## src/rtl/cfg_chain_loader.sv

```systemverilog
// Serial config-chain writer: streams words LSB-first into the chain, then strobes latch and done.
// First shift two cycles after start; in_ready drops while a word is mid-shift (no bubble between words).
module cfg_chain_loader #(
    parameter int WORD_W    = 8,
    parameter int CHAIN_LEN = 12
) (
    input  logic              clk,
    input  logic              rst_n,
    input  logic              start,
    input  logic [WORD_W-1:0] in_data,
    input  logic              in_valid,
    output logic              in_ready,
    output logic              cfg_bit,
    output logic              cfg_shift_en,
    output logic              cfg_latch,
    output logic              busy,
    output logic              done
);

    localparam int NWORDS = (CHAIN_LEN + WORD_W - 1) / WORD_W;
    localparam int BIT_W  = $clog2(CHAIN_LEN + 1);
    localparam int WCNT_W = $clog2(NWORDS + 1);
    localparam int LEFT_W = $clog2(WORD_W + 1);

    localparam logic [BIT_W-1:0]  LAST_BIT  = BIT_W'(CHAIN_LEN - 1);
    localparam logic [BIT_W-1:0]  FULL_BITS = BIT_W'(CHAIN_LEN);
    localparam logic [BIT_W-1:0]  BIT_ONE   = BIT_W'(1);
    localparam logic [WCNT_W-1:0] ALL_WORDS = WCNT_W'(NWORDS);
    localparam logic [WCNT_W-1:0] WCNT_ONE  = WCNT_W'(1);
    localparam logic [LEFT_W-1:0] WORD_BITS = LEFT_W'(WORD_W);
    localparam logic [LEFT_W-1:0] ONE_LEFT  = LEFT_W'(1);

    typedef enum logic [1:0] {
        S_IDLE  = 2'd0,
        S_LOAD  = 2'd1,
        S_LATCH = 2'd2,
        S_DONE  = 2'd3
    } state_t;

    state_t              r_state;
    logic [BIT_W-1:0]    r_bit_cnt;
    logic [WCNT_W-1:0]   r_word_cnt;
    logic [WORD_W-1:0]   r_buf;
    logic [LEFT_W-1:0]   r_left;
    logic                r_cfg_bit;
    logic                r_shift_en;
    logic                r_cfg_latch;
    logic                r_busy;
    logic                r_done;

    logic                w_buf_last;
    logic                w_chain_last;
    logic                w_in_ready;
    logic                w_take;
    logic [WORD_W-1:0]   w_buf_sh;

    // The holding buffer is valid exactly when a bit is on the wire, so r_shift_en doubles as buffer-valid.
    assign w_buf_last   = r_shift_en && (r_left == ONE_LEFT);
    assign w_chain_last = r_shift_en && (r_bit_cnt == LAST_BIT);
    assign w_in_ready   = (r_state == S_LOAD) && (r_word_cnt < ALL_WORDS) &&
                          (!r_shift_en || (w_buf_last && !w_chain_last));
    assign w_take       = in_valid && w_in_ready;
    assign w_buf_sh     = r_buf >> 1;

    assign in_ready     = w_in_ready;
    assign cfg_bit      = r_cfg_bit;
    assign cfg_shift_en = r_shift_en;
    assign cfg_latch    = r_cfg_latch;
    assign busy         = r_busy;
    assign done         = r_done;

    always_ff @(posedge clk or negedge rst_n) begin
        if (!rst_n) begin
            r_state     <= S_IDLE;
            r_bit_cnt   <= '0;
            r_word_cnt  <= '0;
            r_buf       <= '0;
            r_left      <= '0;
            r_cfg_bit   <= 1'b0;
            r_shift_en  <= 1'b0;
            r_cfg_latch <= 1'b0;
            r_busy      <= 1'b0;
            r_done      <= 1'b0;
        end else begin
            case (r_state)
                S_IDLE: begin
                    r_bit_cnt  <= '0;
                    r_word_cnt <= '0;
                    r_buf      <= '0;
                    r_left     <= '0;
                    r_cfg_bit  <= 1'b0;
                    r_shift_en <= 1'b0;
                    r_done     <= 1'b0;
                    if (start) begin
                        r_state <= S_LOAD;
                        r_busy  <= 1'b1;
                    end
                end
                S_LOAD: begin
                    if (w_chain_last) begin
                        // Remaining high bits of the final word are dropped here.
                        r_bit_cnt   <= FULL_BITS;
                        r_buf       <= '0;
                        r_left      <= '0;
                        r_cfg_bit   <= 1'b0;
                        r_shift_en  <= 1'b0;
                        r_cfg_latch <= 1'b1;
                        r_state     <= S_LATCH;
                    end else if (w_take) begin
                        r_buf      <= in_data;
                        r_left     <= WORD_BITS;
                        r_cfg_bit  <= in_data[0];
                        r_shift_en <= 1'b1;
                        r_word_cnt <= r_word_cnt + WCNT_ONE;
                        if (r_shift_en) begin
                            r_bit_cnt <= r_bit_cnt + BIT_ONE;
                        end
                    end else if (r_shift_en) begin
                        r_bit_cnt <= r_bit_cnt + BIT_ONE;
                        if (w_buf_last) begin
                            r_buf      <= '0;
                            r_left     <= '0;
                            r_cfg_bit  <= 1'b0;
                            r_shift_en <= 1'b0;
                        end else begin
                            r_buf     <= w_buf_sh;
                            r_left    <= r_left - ONE_LEFT;
                            r_cfg_bit <= w_buf_sh[0];
                        end
                    end
                end
                S_LATCH: begin
                    r_cfg_latch <= 1'b0;
                    r_busy      <= 1'b0;
                    r_done      <= 1'b1;
                    r_state     <= S_DONE;
                end
                S_DONE: begin
                    r_done  <= 1'b0;
                    r_state <= S_IDLE;
                end
                default: begin
                    r_state <= S_IDLE;
                end
            endcase
        end
    end

endmodule

```

## config.mk

```make
export PLATFORM = ihp-sg13g2
export DESIGN_NAME = cfg_chain_loader
export DESIGN_NICKNAME = d
export VERILOG_FILES = /design/src/rtl/cfg_chain_loader.sv
export SDC_FILE = /design/constraint.sdc
export NUM_CORES = 1
export LEC_CHECK = 0
export BUFFER_PORTS_ARGS = -buffer_cell sg13g2_buf_2
export CAP_MARGIN = 5
export CELL_PAD_IN_SITES_DETAIL_PLACEMENT = 0
export CELL_PAD_IN_SITES_GLOBAL_PLACEMENT = 1
export CORE_ASPECT_RATIO = 0.9
export CORE_UTILIZATION = 42
export DETAILED_ROUTE_END_ITERATION = 12
export PLACE_DENSITY_LB_ADDON = 0.1
export SKIP_LAST_GASP = 1
export SLEW_MARGIN = 10
export SYNTH_ARGS = -nofsm -noshare
export SYNTH_HDL_FRONTEND = slang
export SYNTH_SLANG_ARGS = --single-unit
export TNS_END_PERCENT = 5
```

## constraint.sdc

```tcl
create_clock -name clk -period 2.6 [get_ports clk]
set_input_delay 0.26 -clock clk [delete_from_list [all_inputs] [get_ports clk]]
set_output_delay 0.26 -clock clk [all_outputs]
set_load 0.005 [all_outputs]
```

== After elaboration in Yosys (flattened, before gate mapping) ==
Index checks and enable logic that the tools add are counted.

* Output and inout bits: 6
* Register bits after elaboration: 25
* Logic and storage cells: 80
* Input bits: 12

* Reduce and logical (&&, ||, !) cells: 21
* Mux-type cells: 34
* Magnitude comparators: 1
* Eq/ne operators: 11
* Add/sub/neg operators: 3

{| class="wikitable"
|+ Operators with widths
! cell !! count
|-
| 2-to-1 mux 4 bit || 6
|-
| 2-to-1 mux 8 bit || 3
|-
| one-hot mux 4 bit (2 select lines) || 2
|-
| one-hot mux 8 bit (2 select lines) || 1
|-
| 2-to-1 mux 1 bit || 10
|-
| one-hot mux 1 bit (2 select lines) || 5
|-
| AND reduction 2 bit || 5
|-
| 2-to-1 mux 2 bit || 4
|-
| != test 2 bit, second input constant || 4
|-
| one-hot mux 2 bit (4 select lines) || 1
|-
| nonzero test 2 bit || 4
|-
| 2-to-1 mux 7 bit || 1
|-
| logical AND 1 bit || 6
|-
| adder 4 x 1 -> 4 bit, second input constant || 1
|-
| equality test 2 bit, second input constant || 2
|-
| equality test 4 x 1 -> 1 bit, second input constant || 1
|-
| equality test 4 bit, second input constant || 1
|-
| != test 4 bit, second input constant || 1
|-
| one-hot mux 2 bit (2 select lines) || 1
|-
| subtractor 4 x 1 -> 4 bit, second input constant || 1
|-
| != test 3 bit, second input constant || 1
|-
| AND reduction 3 bit || 1
|-
| adder 2 x 1 -> 2 bit, second input constant || 1
|-
| equality test 2 x 1 -> 1 bit, second input constant || 1
|-
| 5 further kinds || 6
|}

== Depth between registers and ports, before layout ==
Gate-level depths: netlist of run 1.

* Word-level depth: 10
* Gate-level depth with buffers: 8
* Mapped depth without buffers: 5

== Worst setup path after synthesis of run 1 ==
OpenSTA, ideal clock, no wires.

* Path kind: reg-to-reg
* Start: register r_shift_en, in the netlist cfg_shift_en
* End: register r_buf[3]
* Path buffers: 3
* Slack: 1416 ps
* Period minus slack after synthesis: 1184 ps
* Required time: 2481 ps
* Setup time: 119 ps
* Stages on the path, launching flop included: 9
* Data arrival time: 1065 ps
* Cells stage by stage: dfrbpq_1 nand4_1 or2_1 buf_2 nand4_1 buf_4 buf_16 mux2_1 a21o_1

* Cells in the longest elaborated chain, start to end: 9
* Elaborated cells on any way between the ends: 15
* Classes of those cells: eq/ne (1); mux (5); reduce/logical (9)

{| class="wikitable"
|+ Ends and longest elaborated chain
! item !! line !! source
|-
| start: declaration || 46 || <nowiki>logic r_shift_en;</nowiki>
|-
| start signal: assignment || 80 || <nowiki>r_shift_en <= 1'b0;</nowiki>
|-
| start signal: assignment || 92 || <nowiki>r_shift_en <= 1'b0;</nowiki>
|-
| start signal: assignment || 106 || <nowiki>r_shift_en <= 1'b0;</nowiki>
|-
| logical AND 1 bit || 59 || <nowiki>assign w_chain_last = r_shift_en && (r_bit_cnt == LAST_BIT);</nowiki>
|-
| zero test 1 bit || 61 || <nowiki>(!r_shift_en || (w_buf_last && !w_chain_last));</nowiki>
|-
| logical AND 1 bit || 61 ||
|-
| logical OR 1 bit || 61 ||
|-
| logical AND 1 bit || 60 || <nowiki>assign w_in_ready = (r_state == S_LOAD) && (r_word_cnt < ALL_WORDS) &&</nowiki>
|-
| logical AND 1 bit || 62 || <nowiki>assign w_take = in_valid && w_in_ready;</nowiki>
|-
| 2-to-1 mux 8 bit || 109 || <nowiki>end else if (w_take) begin</nowiki>
|-
| 2-to-1 mux 8 bit || 100 || <nowiki>if (w_chain_last) begin</nowiki>
|-
| one-hot mux 8 bit (2 select lines) || 85 || <nowiki>case (r_state)</nowiki>
|-
| end signal: assignment || 110 || <nowiki>r_buf <= in_data;</nowiki>
|-
| end signal: assignment || 126 || <nowiki>r_buf <= w_buf_sh;</nowiki>
|-
| end: declaration || 43 || <nowiki>logic [WORD_W-1:0] r_buf;</nowiki>
|}

Several ways; a longest one is shown, not always the timed one. The select of a mux whose other input is x is not followed.
A chain may end at the register's enable or synchronous reset.

== Worst setup path in the final report of run 1 ==
* Start: register r_left[1]
* End: register r_buf[6]

* Cells in the longest elaborated chain, start to end: 9
* Elaborated cells on any way between the ends: 13
* Classes of those cells: eq/ne (2); mux (5); reduce/logical (6)

{| class="wikitable"
|+ Ends and longest elaborated chain
! item !! line !! source
|-
| start: declaration || 44 || <nowiki>logic [LEFT_W-1:0] r_left;</nowiki>
|-
| start signal: assignment || 127 || <nowiki>r_left <= r_left - ONE_LEFT;</nowiki>
|-
| equality test 4 x 1 -> 1 bit * || 58 || <nowiki>assign w_buf_last = r_shift_en && (r_left == ONE_LEFT);</nowiki>
|-
| logical AND 1 bit * || 58 ||
|-
| logical AND 1 bit || 61 ||
|-
| logical OR 1 bit || 61 ||
|-
| logical AND 1 bit || 60 ||
|-
| logical AND 1 bit || 62 ||
|-
| 2-to-1 mux 8 bit || 109 ||
|-
| 2-to-1 mux 8 bit || 100 ||
|-
| one-hot mux 8 bit (2 select lines) || 85 ||
|}

Mark *: on every way between the ends. The rest lies on a longest branch, timed or not. The select of a mux whose other input is x is not followed.

==> results of run 1 <==
[worst max-delay path, cell delays in order, from the launching register on]
cell and delay, ns:
dfrbpq_1 0.20, or2_1 0.13, o21ai_1 0.15, nand4_1 0.45
buf_1 0.24, mux2_1 0.15, a21o_1 0.11
[stage by stage]
stage	utilization [%]	setup slack, ns
floorplan	-	1.416
global placement	45.00	1.104
detailed placement	45.00	1.061
global route	46.39	0.9015
CTS	46.39	1.047
finish	46.39	1.045
[metal layers]
metal / global-route usage [%] / vias up
Metal5: 0 / -
Metal4: 0 / 0
Metal3: 7.623 / 12
Metal2: 11.07 / 385
Metal1: - / 501
[synthesized netlist by cell type, types with 2 or more instances]
cell type,n
a21o_1,8
a21oi_1,4
a22oi_1,2
and2_1,6
and4_1,3
buf_1,4
dfrbpq_1,24
inv_1,7
mux2_1,7
nand2_1,8
nand3_1,7
nand4_1,2
nor2_1,9
nor2b_1,4
nor3_1,3
o21ai_1,15
or2_1,3
xnor2_1,2
[final cells by class]
class	instances	area (um2)	area share (%)
flip-flops and latches	24	1176	48.50
repair buffers	23	197.8	8.159
inverters	7	38.10	1.572
clock buffers	5	72.58	2.994
multi-input cells	90	939.9	38.77
[worst max path at each step]
stage / from / to / slack [ns] / cells after the start
6_report: r_left[1] / r_buf[6] / 1.05 / 6
5_1_grt: r_left[1] / r_buf[6] / 0.90 / 6
3_5_place_dp: r_left[1] / r_buf[6] / 1.06 / 6
3_3_place_gp: r_left[1] / r_buf[4] / 1.10 / 6
4_1_cts: r_left[1] / r_buf[6] / 1.05 / 6
2_1_floorplan: cfg_shift_en / r_buf[3] / 1.42 / 8
[where the power goes]
part	internal (mW)	switching, mW	total (mW)
clock	0.0709	0.0756	0.147
sequential	0.689	0.0697	0.759
combinational	0.191	0.188	0.380
[flip-flops by register name, summed over array words and instances, names as in the netlist]
name          flops
r_bit_cnt         4
done              1
r_state           2
r_left            4
busy              1
cfg_shift_en      1
r_buf             7
cfg_bit           1
cfg_latch         1
r_word_cnt        2
[cells by family after synthesis]
logic type      Yosys count  synth area share [%]
mux                       7                 5.641
xor+xnor                  2                 1.289
simple gates             52                 21.68
compound gates           29                 13.13
buf+inv                  14                 6.044
flops                    24                 52.22
==> results.cfg, run 1 <==
[yosys]
syn_area_mm2 = 0.002252
ys_seq_elements = 24
synth_nets = 140
postSynthCellCount = 128
ys_seq_area_share_pct = 52.22
ys_types = 28
synthTopCellsByArea = dfrbpq_1 52%, o21ai_1 6.0%, mux2_1 5.6%
synth_area_leader_cell = dfrbpq_1
synthFlopType = dfrbpq_1
yosys_warnings = 1
synth_top_area_share_pct = 52.22
avgSynthCellArea_um2 = 17.59

[sta]
relSlewSlack_pct = 81.14
setup_viol = 0
setup-tns-final_ns = 0
slew_viol_final = 0
worst_hold_slack_ns = 0.2433
clock.fmax_mhz = 643.2
drv_fanout = 0
hold_viol_final = 0
fin_crit_sh_pct = 59.80
worst_pin_slew_ns = 0.4729
min_period_ns = 1.555
clock_skew_ns = 0.002276
rsz0062_at_grt = false

[detailed_routing]
routedWlPerCell_um = 23.44
routed.top_layer = Metal4
drt-metal2-wl_um = 1867
drcViolationCount = 0
metal3_length_um = 1567
wl_metal4_um = 57
via_count = 898
firstDrtPassIters = 4
drtIter0Drc = 48
wl_um = 3492
via_per_inst = 6.027
ant_nets = 0

[floorplan]
start_util_pct = 43.09
dieArea_mm2 = 0.01172
die_w_um = 112.2
core_area_mm2 = 0.005225
fp-row-count = 18
die_h_um = 104.5
well_tap_count = 0
pin_count = 18

[min_path]
min_to = r_buf[7]
holdPathStages = 3
hold_class = in -> reg
worstHoldStart = in_data[7]

[cts]
clk_latency_ns = 0.19
cts_resized = 0
htree_levels = 2
cts_sinks = 24
postCtsHoldBufs = 0
cts_setup_buffers = 0
clock_tree.buffer_depth = 2
cts_tree = built
root_buffer = buf_4
cts.clk_slew.worst_paths_ns = 0.04
cts_buffers = 5

[setup_path]
rr_startpoint = r_left[1]
r2r_end = r_buf[6]
reg2reg_slack_ns = 1.05
worstSetupPathType = reg -> reg
startpoint_type = flop
reg2regPathDepth = 6
cp_data_required_time_ns = 2.68
cp_max_fo = 7
arrival_ns = 1.63
endpoint_kind = flop

[final_layout]
mostFrequentLayoutCells = 24 x dfrbpq_1, 17 x buf_2, 15 x o21ai_1, 9 x nor2_1
final_cell_area_mm2 = 0.002424
num-nets-final = 163
syn2layout_area_growth_pct = 7.655
num_antenna_cells = 0
fill_cells = 314
fin_cells = 149
layout_commonest_cell = dfrbpq_1
drive_above_1_share_pct = 16.78

[place]
hpwl_um = 2700
place_inst = 144
dpl-instance-area_mm2 = 0.002351
gp_congestion = 0.4667
port_buffers = 17

[global_route]
overflow = 0
grt_use_total_pct = 4.573
grt_max_degree = 9
antenna_found_initial = 0
grt_pass1_vias = 944
grt_pass1_wl_um = 5817

[flow_run]
maxCapViolCount = 0

[power_and_ir_drop]
pwr_density_cell_mw_per_mm2 = 530.2
fin_total_pwr_mw = 1.285
p_leak_nw = 186.3
max-vdd-ir-drop_v = 0.003673

[outcome]
status = completed
(Power assumes the default switching activity.)
==> run 2: changes to the inputs <==
Settings changed: CORE_UTILIZATION 42 to 41.
Clock period 2.6 ns to 1.4 ns, I/O delays scaled along.
==> run 2 against run 1 <==
Net effect: final area increased by 2.2%; worst setup slack got worse by 0.89 ns; total power increased by 92%; cell count increased by 4.7%; critical path depth unchanged; largest cell class unchanged.
==> results.cfg, run 2 (synthesized netlist as in run 1, its figures left out) <==
[final_layout]
reg.largest.list = r_buf (7), r_bit_cnt (4), r_left (4)
mostFrequentLayoutCells = 24 x dfrbpq_1, 18 x buf_2, 15 x o21ai_1, 12 x buf_1, 9 x nor2_1
num-nets-final = 170
syn2layout_area_growth_pct = 9.992
drive_above_1_share_pct = 16.67
fill_cells = 326
largest_register_ff_count = 7
regMostFlops = r_buf
layout_commonest_cell = dfrbpq_1
num_antenna_cells = 0

[sta]
hold_viol_final = 0
rsz0062_at_grt = false
fin_crit_sh_pct = 89.07
min_period_ns = 1.247
clock_skew_ns = 0.001663
setup_viol = 0
drv_fanout = 0
slew_viol_final = 0
clock.fmax_mhz = 801.9
worst_pin_slew_ns = 0.3025
relSlewSlack_pct = 87.94
setup-tns-final_ns = 0

[setup_path]
slowest_delay_ns = 0.25
crit_top_cell = nand4_1
crit_slowest_cell = dfrbpq_1
r2r_end = cfg_bit
rr_startpoint = r_bit_cnt[0]
arrival_ns = 1.33
startpoint_type = flop
cp_max_fo = 8
crit_chain = nand4_1 -> or2_1 -> nand4_1 -> buf_2 -> buf_1 -> mux2_1
crit_family = simple AND/OR/NAND/NOR gates
worstSetupPathType = reg -> reg
reg2reg_slack_ns = 0.15
crit_buf_inv = 2
endpoint_kind = flop
reg2regPathDepth = 6
critPathLaunch = r_bit_cnt[0]
cp_data_required_time_ns = 1.48

[cts]
cts_setup_buffers = 0
cts_buffers = 5
clock_tree.buffer_depth = 2
cts_resized = 0
root_buffer = buf_4
clk_latency_ns = 0.19
postCtsHoldBufs = 0
cts_tree = built
cts_sinks = 24
cts.clk_slew.worst_paths_ns = 0.04
htree_levels = 2

[detailed_routing]
drcViolationCount = 0
via_count = 970
firstDrtPassIters = 4
via_per_inst = 6.218
routedWlPerCell_um = 24.69
drtIter0Drc = 83
drt-metal2-wl_um = 2177
ant_nets = 0
wl_um = 3852
metal3_length_um = 1622
wl_metal4_um = 52

[power_and_ir_drop]
switchingPower_mw = 0.6722
pwr_density_cell_mw_per_mm2 = 994.7
combPwrFrac_pct = 31.7
p_leak_nw = 186.3
seqPwrFrac_pct = 56.9
p_int_mw = 1.791
sw_frac_of_total_pct = 27.29
fin_total_pwr_mw = 2.464
clkPwrFrac_pct = 11.4
max-vdd-ir-drop_v = 0.003395

[floorplan]
well_tap_count = 0
dieArea_mm2 = 0.01191
fp-row-count = 18
pin_count = 18
die_w_um = 113.1
core_area_mm2 = 0.005291
die_h_um = 105.3
start_util_pct = 42.56

[place]
hpwl_um = 2864
gp_congestion = 0.4528
port_buffers = 17

[outcome]
status = completed

[global_route]
antenna_found_initial = 0
grt_pass1_vias = 1043
grt_max_degree = 9
overflow = 0
grt_pass1_wl_um = 6415
grt_use_total_pct = 5.000

[min_path]
worstHoldStart = in_data[7]
min_to = r_buf[7]
holdPathStages = 3
hold_class = in -> reg

[flow_run]
maxCapViolCount = 0
## run 2: cell type report
cell class | count | area (um2) | share of cell area (%)
clock buffer | 5 | 72.58 | 2.930
timing repair buffer | 30 | 250.4 | 10.11
inverter | 7 | 38.10 | 1.538
sequential | 24 | 1176 | 47.47
multi-input combinational | 90 | 939.9 | 37.95
## run 2: worst max path at each step
stage / to / cells after the start
floorplan: r_buf[3] / 8
global placement: cfg_bit / 6
detailed placement: cfg_bit / 6
CTS: cfg_bit / 6
global route: r_left[1] / 6
finish: cfg_bit / 6
## run 2: metal layers
layer | track usage [%] | part of all wire (%) | vias up
Metal1 | - | - | 517
Metal2 | 13.40 | 57 | 436
Metal3 | 7.341 | 42 | 17
Metal4 | 0 | 1.3 | 0
Metal5 | 0 | 0 | -
## run 2: power groups by stage
stage	Sequential (mW)	Combinational, mW	Clock, mW
after floorplan	1.39	0.601	0
after CTS	1.40	0.784	0.284
after global placement	1.40	0.765	0
after global routing	1.43	0.881	0.306
after detailed placement	1.41	0.766	0
final	1.40	0.781	0.280
## run 2: worst register-to-register path: cells and delay by family, from the launching register on
kind / cells / stage delay, ns
flops: 1 / 0.25
buf+inv: 2 / 0.29
simple gates: 3 / 0.43
mux: 1 / 0.17
## run 2: metrics by stage
stage	setup WS (ns)	util [%]	hold WS (ns)	cells	cell area [um2]
after CTS	0.1657	46.81	0.1198	156	2477
after global routing	0.05134	46.81	0.1213	156	2477
after global placement	0.2144	45.44	0.2711	151	2404
final	0.1530	46.81	0.1221	156	2477
after detailed placement	0.1631	45.44	0.2767	151	2404
after floorplan	0.2164	-	0.2370	128	2252
